$ cat config.mk
export PLATFORM = asap7
export DESIGN_NAME = rtc_time_snapshot
export DESIGN_NICKNAME = d
export VERILOG_FILES = /design/src/rtl/rtc_time_snapshot_pkg.sv /design/src/rtl/bcd_range_check.sv /design/src/rtl/rtc_time_snapshot.sv
export SDC_FILE = /design/constraint.sdc
export NUM_CORES = 1
export LEC_CHECK = 0
export ABC_AREA = 1
export BUFFER_PORTS_ARGS = -buffer_cell BUFx2_ASAP7_75t_R
export CAP_MARGIN = 30
export CORE_UTILIZATION = 25
export CORNER = BC
export DETAILED_ROUTE_END_ITERATION = 7
export GPL_ROUTABILITY_DRIVEN = 1
export HOLD_SLACK_MARGIN = 3.0
export SLEW_MARGIN = 20
export SYNTH_ARGS = -nofsm -noshare
export SYNTH_HDL_FRONTEND = slang
export SYNTH_SLANG_ARGS = --single-unit
$ cat constraint.sdc
# times in ps, capacitances in fF
create_clock -name clk -period 250 [get_ports clk]
set_input_delay 25 -clock clk [delete_from_list [all_inputs] [get_ports clk]]
set_output_delay 25 -clock clk [all_outputs]
set_load 2 [all_outputs]
$ cat src/rtl/rtc_time_snapshot_pkg.sv
// rtc_pkg: address map, field indices and BCD limits shared by the RTC snapshot logic.
package rtc_pkg;

    localparam int NUM_FIELDS = 9;

    typedef enum logic [3:0] {
        F_SEG, F_MNT, F_HRA, F_DIA, F_MES, F_ANO, F_TSEG, F_TMNT, F_THRA
    } field_e;

    typedef logic [7:0] byte_arr_t [NUM_FIELDS];

    localparam logic [7:0] A_SEG  = 8'h21;
    localparam logic [7:0] A_MNT  = 8'h22;
    localparam logic [7:0] A_HRA  = 8'h23;
    localparam logic [7:0] A_DIA  = 8'h24;
    localparam logic [7:0] A_MES  = 8'h25;
    localparam logic [7:0] A_ANO  = 8'h26;
    localparam logic [7:0] A_TSEG = 8'h41;
    localparam logic [7:0] A_TMNT = 8'h42;
    localparam logic [7:0] A_THRA = 8'h43;

    localparam byte_arr_t FIELD_ADDR = '{A_SEG, A_MNT, A_HRA, A_DIA, A_MES, A_ANO, A_TSEG, A_TMNT, A_THRA};
    localparam byte_arr_t FIELD_MIN  = '{8'h00, 8'h00, 8'h00, 8'h01, 8'h01, 8'h00, 8'h00, 8'h00, 8'h00};
    localparam byte_arr_t FIELD_MAX  = '{8'h59, 8'h59, 8'h23, 8'h31, 8'h12, 8'h99, 8'h59, 8'h59, 8'h23};
    localparam byte_arr_t FIELD_RST  = '{8'h00, 8'h00, 8'h00, 8'h01, 8'h01, 8'h00, 8'h00, 8'h00, 8'h00};

    // One-hot field select for a returned address; all zeros when unmapped.
    function automatic logic [NUM_FIELDS-1:0] addr_hit(input logic [7:0] addr);
        logic [NUM_FIELDS-1:0] h;
        for (int i = 0; i < NUM_FIELDS; i++) h[i] = addr == FIELD_ADDR[i];
        return h;
    endfunction

endpackage

$ cat src/rtl/bcd_range_check.sv
// bcd_range_check: flags an 8-bit value as a valid BCD number within [min_val, max_val].
module bcd_range_check (
    input  logic [7:0] bcd,
    input  logic [7:0] min_val,
    input  logic [7:0] max_val,
    output logic       ok
);
    // With both nibbles <= 9, BCD ordering equals plain binary ordering.
    assign ok = bcd[7:4] <= 4'd9 && bcd[3:0] <= 4'd9 && bcd >= min_val && bcd <= max_val;
endmodule

$ cat src/rtl/rtc_time_snapshot.sv
// rtc_time_snapshot: gathers one RTC read burst into shadows and commits all fields
// atomically only when every field arrived and passed the BCD range check.
module rtc_time_snapshot
    import rtc_pkg::*;
(
    input  logic       clk,
    input  logic       reset,
    input  logic       burst_start,
    input  logic       burst_end,
    input  logic       rd_valid,
    input  logic [7:0] rd_addr,
    input  logic [7:0] rd_data,
    output logic [7:0] seg,
    output logic [7:0] mnt,
    output logic [7:0] hra,
    output logic [7:0] dia,
    output logic [7:0] mes,
    output logic [7:0] ano,
    output logic [7:0] tseg,
    output logic [7:0] tmnt,
    output logic [7:0] thra,
    output logic       snap_valid,
    output logic       snap_err,
    output logic       err_missing,
    output logic       err_range,
    output logic       have_snapshot,
    output logic       sec_tick
);
    localparam logic [1:0] S_IDLE    = 2'd0;
    localparam logic [1:0] S_COLLECT = 2'd1;
    localparam logic [1:0] S_CHECK   = 2'd2;

    logic [1:0] state_q, state_d;
    logic [NUM_FIELDS-1:0] mask_q, mask_d, ok, hit;
    byte_arr_t shadow_q, shadow_d, field_q, field_d;
    logic snap_valid_q, snap_valid_d, snap_err_q, snap_err_d, sec_tick_q, sec_tick_d;
    logic err_missing_q, err_missing_d, err_range_q, err_range_d, have_q, have_d;
    logic missing, range_bad;

    for (genvar i = 0; i < NUM_FIELDS; i++) begin : g_chk
        bcd_range_check u_chk (
            .bcd     (shadow_q[i]),
            .min_val (FIELD_MIN[i]),
            .max_val (FIELD_MAX[i]),
            .ok      (ok[i])
        );
    end

    assign hit       = addr_hit(rd_addr);
    assign missing   = ~&mask_q;
    // Only fields received in this burst can be out of range; stale shadows are not judged.
    assign range_bad = |(mask_q & ~ok);

    always_comb begin
        state_d       = state_q;
        mask_d        = mask_q;
        shadow_d      = shadow_q;
        field_d       = field_q;
        snap_valid_d  = 1'b0;
        snap_err_d    = 1'b0;
        sec_tick_d    = 1'b0;
        err_missing_d = err_missing_q;
        err_range_d   = err_range_q;
        have_d        = have_q;
        case (state_q)
            S_IDLE: begin
                if (burst_start) begin
                    mask_d  = '0;
                    state_d = S_COLLECT;
                end
            end
            S_COLLECT: begin
                if (rd_valid) begin
                    for (int i = 0; i < NUM_FIELDS; i++) if (hit[i]) shadow_d[i] = rd_data;
                    mask_d = mask_q | hit;
                end
                if (burst_start) mask_d = '0;
                else if (burst_end) state_d = S_CHECK;
            end
            S_CHECK: begin
                state_d = S_IDLE;
                if (!missing && !range_bad) begin
                    field_d       = shadow_q;
                    snap_valid_d  = 1'b1;
                    sec_tick_d    = shadow_q[F_SEG] != field_q[F_SEG];
                    have_d        = 1'b1;
                    err_missing_d = 1'b0;
                    err_range_d   = 1'b0;
                end else begin
                    snap_err_d    = 1'b1;
                    err_missing_d = missing;
                    err_range_d   = range_bad;
                end
            end
            default: state_d = S_IDLE;
        endcase
    end

    always_ff @(posedge clk or negedge reset) begin
        if (!reset) begin
            state_q       <= S_IDLE;
            mask_q        <= '0;
            shadow_q      <= FIELD_RST;
            field_q       <= FIELD_RST;
            snap_valid_q  <= 1'b0;
            snap_err_q    <= 1'b0;
            sec_tick_q    <= 1'b0;
            err_missing_q <= 1'b0;
            err_range_q   <= 1'b0;
            have_q        <= 1'b0;
        end else begin
            state_q       <= state_d;
            mask_q        <= mask_d;
            shadow_q      <= shadow_d;
            field_q       <= field_d;
            snap_valid_q  <= snap_valid_d;
            snap_err_q    <= snap_err_d;
            sec_tick_q    <= sec_tick_d;
            err_missing_q <= err_missing_d;
            err_range_q   <= err_range_d;
            have_q        <= have_d;
        end
    end

    assign seg           = field_q[F_SEG];
    assign mnt           = field_q[F_MNT];
    assign hra           = field_q[F_HRA];
    assign dia           = field_q[F_DIA];
    assign mes           = field_q[F_MES];
    assign ano           = field_q[F_ANO];
    assign tseg          = field_q[F_TSEG];
    assign tmnt          = field_q[F_TMNT];
    assign thra          = field_q[F_THRA];
    assign snap_valid    = snap_valid_q;
    assign snap_err      = snap_err_q;
    assign sec_tick      = sec_tick_q;
    assign err_missing   = err_missing_q;
    assign err_range     = err_range_q;
    assign have_snapshot = have_q;

endmodule

=== Word-level counts from Yosys, hierarchy flattened ===
Cells that the tools add are included.

* Order comparisons: 36
* Muxes and demuxes: 16
* Reductions and logical operators: 46
* Eq/ne operators: 16
* Bitwise operators: 3

{| class="wikitable"
|+ Operators by type and width
! operator !! number
|-
| $ge 8x1->1 const B || 9
|-
| $le 4x4->1 const B || 18
|-
| $eq 8x6->1 const B || 6
|-
| $reduce_and 3->1 || 11
|-
| $le 8x7->1 const B || 4
|-
| $logic_and 1x1->1 || 28
|-
| $mux 9 || 3
|-
| $eq 8x7->1 const B || 3
|-
| $le 8x6->1 const B || 3
|-
| $pmux 9 s2 || 1
|-
| $and 9x9->9 || 1
|-
| $not 9->9 || 1
|-
| $or 9x9->9 || 1
|-
| $reduce_and 9->1 || 1
|-
| $reduce_or 9->1 || 1
|-
| $le 8x5->1 const B || 1
|-
| $le 8x8->1 const B || 1
|-
| $mux 1 || 8
|-
| $ne 8x8->1 || 1
|-
| $mux 2 || 3
|-
| $ne 2x2->1 const B || 3
|-
| $pmux 2 s2 || 1
|-
| $ne 3x3->1 const B || 1
|-
| $eq 2x1->1 const B || 1
|-
| 5 further kinds || 6
|}

* Input bits: 21
* Logic and storage cells: 143
* Register bits: 161

=== Logic depth before layout (Yosys ltp) ===
* Depth after elaboration: 11
* Gate-level depth with buffers: 10

=== Cells and area by module ===
Synthesis repeated with hierarchy kept, for this count alone.

* Cell total of the unflattened synthesis: 1541
* Area total of the unflattened synthesis: 194.337 um2

{| class="wikitable"
|+ Modules (own cells, without submodules)
! module !! cells each !! times used !! area each (um2)
|-
| rtc_time_snapshot || 848 || 1 || 125.709
|-
| bcd_range_check || 77 || 9 || 7.625
|}

=== Worst setup path after synthesis ===
No wires, ideal clock.

* Kind: register -> register
* From: register shadow_q[41] (netlist name)
* To: register field_q, in the netlist seg[0]
* Setup time: 15.0 ps
* Path buffers: 1
* Arrival: 196.1 ps
* Setup slack: 38.9 ps
* Cell stages (with the launch flop): 11
* Required time: 235.0 ps
* Cell sequence: DFFASRHQNx1 > NAND2x1 > OAI21x1 > NAND2x1 > OAI21x1 > NAND2x1 > INVx1 > NAND3x1 > BUFx2 > OAI21x1 > NAND2x1

* Cells in the longest elaborated chain, start to end: 10
* Elaborated cells between the ends (all ways): 12
* Classes of those cells: 3 x order compare; 2 x bitwise; 7 x reduce/logical

{| class="wikitable"
|+ Ends and longest elaborated chain
! item !! line !! source
|-
| start, declared || rtc_time_snapshot.sv:35 || <nowiki>byte_arr_t shadow_q, shadow_d, field_q, field_d;</nowiki>
|-
| start signal, assigned || rtc_time_snapshot.sv:114 || <nowiki>shadow_q <= shadow_d;</nowiki>
|-
| parallel branches: the longest is 3 deep, another holds $ge 8x1->1 || - ||
|-
| $logic_and 1x1->1 (*) || bcd_range_check.sv:9 || <nowiki>assign ok = bcd[7:4] <= 4'd9 && bcd[3:0] <= 4'd9 && bcd >= min_val && bcd <= max_val;</nowiki>
|-
| $not 9->9 (*) || rtc_time_snapshot.sv:52 || <nowiki>assign range_bad = |(mask_q & ~ok);</nowiki>
|-
| $and 9x9->9 (*) || rtc_time_snapshot.sv:52 ||
|-
| $reduce_or 9->1 (*) || rtc_time_snapshot.sv:52 ||
|-
| $logic_not 1->1 (*) || rtc_time_snapshot.sv:82 || <nowiki>if (!missing && !range_bad) begin</nowiki>
|-
| $logic_and 1x1->1 (*) || rtc_time_snapshot.sv:82 ||
|-
| $reduce_and 2->1 (no source line) (*) || - ||
|-
| end signal, assigned || rtc_time_snapshot.sv:115 || <nowiki>field_q <= field_d;</nowiki>
|-
| end, declared || rtc_time_snapshot.sv:35 ||
|}

Every way passes the cells marked *.
A chain may end at the register's enable or synchronous reset.

=== Final worst setup path ===
* From: register shadow_q[41] (netlist name)
* To: register field_q, in the netlist dia[1]

* Cells in the longest elaborated chain, start to end: 10
* Elaborated cells between the ends (all ways): 12
* Classes of those cells: 3 x order compare; 2 x bitwise; 7 x reduce/logical

{| class="wikitable"
|+ Ends and longest elaborated chain
! item
|-
| parallel branches: the longest is 10 deep, another holds $ge 8x1->1
|}

Several ways; the timed one is not identified.

==> flow_summary.json <==
{
  "place.gp.congestion": 0.552,
  "grt_max_degree": 29,
  "min_period_over_period_pct": 95.7,
  "p_clk_share_pct": 57.4,
  "power_density_nw_per_um2": 13800,
  "post-route-min-period_ps": 239,
  "report.final.setup_viol": 0,
  "initialDrtViolationCount": 197,
  "die_y_microns": 24.1,
  "cts_made_buffers": 17,
  "crit_slowest_cell": "DFFASRHQNx1",
  "maxCapViolations": 0,
  "syn_area_per_cell_sq_um": 0.145,
  "p_sw_share_pct": 28.2,
  "power_w": 0.00207,
  "seq_power_share_pct": 34.5,
  "worstHoldEndpoint": "shadow_q[51]",
  "fin_area_sq_um": 150,
  "cp_num_cells": 10,
  "yosys_warnings": 1,
  "rsz0062_at_grt": "no",
  "m2_usage_pct": 13.3,
  "crit_type": "reg -> reg",
  "reg2reg_depth": 10,
  "dp_hpwl_microns": 1960,
  "ys_types": 26,
  "grt_overflow": 0,
  "grt_util_m4_pct": 1.68,
  "yosysTopAreaCell": "DFFASRHQNx1",
  "synth_top_area_share_pct": 50.2,
  "worst-path-buf-inv": 2,
  "hp-start": "rd_data[3]",
  "outcome": "finished clean",
  "synth_cells": 842,
  "hold_viol_final": 0,
  "ys_seq_area_share_pct": 50.2,
  "crit_path_end_kind": "flop",
  "via_per_inst": 6.16,
  "grt_pass1_wl_microns": 4120,
  "cp.required_ps": 293,
  "dr_wl_m4_microns": 205,
  "track_usage_pct": 5.69,
  "maxSlewViolCount": 0,
  "clockBufferDepth": 2,
  "register_area_sq_um": 61.0,
  "core_sq_um": 482,
  "tritoncts": "done",
  "clock_latency_ps": 63,
  "grt-busiest-layer": "M2",
  "pwr-share-comb_pct": 8.1,
  "path_cells": "NAND2x1 > OAI21x1 > NAND2x1 > OAI21x1 > NAND2x1 > INVx1 > NAND3x2 > BUFx3 > OAI21x1 > NAND2x1",
  "wl_m2_microns": 1070,
  "cp-start-kind": "flop",
  "ios": 99,
  "rr_startpoint": "shadow_q[41]",
  "io_buffers": 98,
  "hold_ws_ps": 4.27,
  "m3_usage_pct": 11.4,
  "skew_ps": 7.93,
  "max-vdd-ir-drop_mv": 5.83,
  "tns_ps": 0,
  "die_w_microns": 24.1,
  "ys_ff_latch": 161,
  "dr_wl_m3_microns": 1320,
  "critical-path-max-stage-delay_ps": 49,
  "whs_path_depth": 3,
  "nFillCells": 2249,
  "post-cts-setup-buffers": 0,
  "syn2layout_area_growth_pct": 23.4,
  "antenna_cells": 0,
  "switchingPower_w": 0.000584,
  "clock_sinks": 161,
  "remaining_drc_errors": 0,
  "cp_common_cell": "NAND2x1",
  "synth.area.top_cells": "DFFASRHQNx1 50%, NAND3x1 8.4%, OAI21x1 7.7%",
  "worstPathArrival_ps": 283,
  "h-tree-depth": 4,
  "multiInputGateArea_sq_um": 49.1,
  "grt_pass1_vias": 7287,
  "tightest_slew_ps": 106,
  "final_nets": 1155,
  "ctsResizeCount": 0,
  "max_clock_freq_mhz": 4180,
  "hp-class": "in -> reg",
  "post_route_cells_drive_above_1_share_pct": 21.1,
  "intPower_w": 0.00149,
  "worst_slack_ps": 10.9,
  "clk_pin_slew_ps": 14,
  "start_util_pct": 25.3,
  "maxSlewHeadroom_pct": 66.9,
  "cp_max_fo": 11,
  "core.rowCount": 81,
  "dpl-instance-area_sq_um": 140,
  "pre_cts_slack_ps": 16.9,
  "synth.cell_area_sq_um": 122,
  "postRouteAntennaNets": 0,
  "wl_microns": 2670,
  "die-area_sq_um": 579,
  "firstDrtPassIters": 3,
  "vias": 8060,
  "routedWlPerCell_microns": 2.04,
  "r2r_end": "dia[1]",
  "r2r_setup_slack_ps": 11,
  "crit_family": "simple AND/OR/NAND/NOR gates",
  "clock_tree.root_cell": "BUFx8",
  "power.leakage_nw": 80.7
}
## cells in the mapped netlist (all sizes together)
master     number
DFFASRHQN     161
AND3           17
AOI21          15
BUF            51
AND2           29
INV           168
OA21            7
TIEHI           1
NOR3            4
AND4            2
OR5             2
AOI211          1
OR4             2
NAND3          64
NOR2           77
NAND2          86
XOR2            6
AO21           69
OAI21          80
## tightest hold or removal path, delay by kind of cell
kind / cells / cell delay (ps)
buf+inv: 2 / 33
compound gates: 1 / 20
## how the worst max path moves through the flow
stage	start	to	slack, ps
3_5_place_dp	shadow_q[41]	dia[1]	17
3_3_place_gp	shadow_q[41]	dia[2]	19
4_1_cts	shadow_q[41]	dia[1]	13
6_report	shadow_q[41]	dia[1]	11
5_1_grt	shadow_q[41]	thra[5]	2
2_1_floorplan	shadow_q[41]	seg[0]	39
## power groups by stage
stage,clock network (W),logic [W],registers (W)
global route,0.00124,0.000178,0.000717
finish,0.00119,0.000168,0.000716
floorplan,0,0.000108,0.000730
detailed placement,0,0.000157,0.000731
CTS,0.00120,0.000168,0.000717
global placement,0,0.000156,0.000731
## per-layer routing
layer  vias up  share of wire, %
M1        3010                 -
M2        4587                40
M3         382                49
M4          81               7.7
M5           0               2.7
M6           0                 0
M7           -                 0
## cell usage in the layout, fill, tap and decap left out
| cell | n |
|---|---|
| TIEHIx1 | 161 |
| BUFx12 | 1 |
| BUFx3 | 25 |
| NAND2x2 | 1 |
| BUFx2 | 127 |
| BUFx6f | 13 |
| OR5x1 | 2 |
| INVx4 | 3 |
| NAND3x1 | 63 |
| NAND2x1 | 85 |
| INVx5 | 1 |
| INVx1 | 167 |
| AND3x1 | 17 |
| AO21x1 | 69 |
| NAND3x2 | 1 |
| BUFx8 | 5 |
| AOI211x1 | 1 |
| OAI21x1 | 80 |
| NOR2x1 | 77 |
| OR4x1 | 2 |
| OA21x2 | 7 |
| CKINVDCx6p67 | 2 |
| NOR3x2 | 1 |
| BUFx16f | 16 |
| AND4x1 | 2 |
| AND2x2 | 29 |
| AOI21x1 | 15 |
| XOR2x2 | 6 |
| INVx3 | 4 |
| NOR3x1 | 3 |
| DFFASRHQNx1 | 161 |
## timing repair
action | 4_1_cts | 5_1_grt
hold buffers | 28 | 1
endpoints found under the hold margin | 83 | 1
setup endpoints to repair | 0 | 0
## sequential cells by signal (all words and copies together), names as in the netlist
register       count
ano                8
tmnt               8
thra               8
err_range          1
hra                8
snap_valid         1
snap_err           1
state_q            2
tseg               8
mnt                8
seg                8
have_snapshot      1
mask_q             9
err_missing        1
mes                8
dia                8
shadow_q          72
sec_tick           1
## layout make-up
type	count	share of cell area, %
clock inverters	9	0.854
repair buffers	164	8.84
well taps	162	3.15
clock buffers	23	4.20
multi-input cells	461	32.7
tie cells	161	4.69
flip-flops and latches	161	40.6
inverters	168	4.91
## cell families after synthesis
kind of cell              share of synthesized area [%]
AOI/OAI and AO/OA                                  14.8
xor gates and xnor gates                          0.791
buffers and inverters                              9.55
DFF                                                50.2
other                                            0.0359
and+or+nand+nor                                    24.7
## metrics by stage
stage                     instances  utilization [%]
after CTS                      1308             31.1
after detailed placement       1248             29.1
after global placement         1248             29.1
final                          1309             31.2
after floorplan                1002                -
after global routing           1309             31.2
No activity file was read; power rests on OpenSTA's default activity.
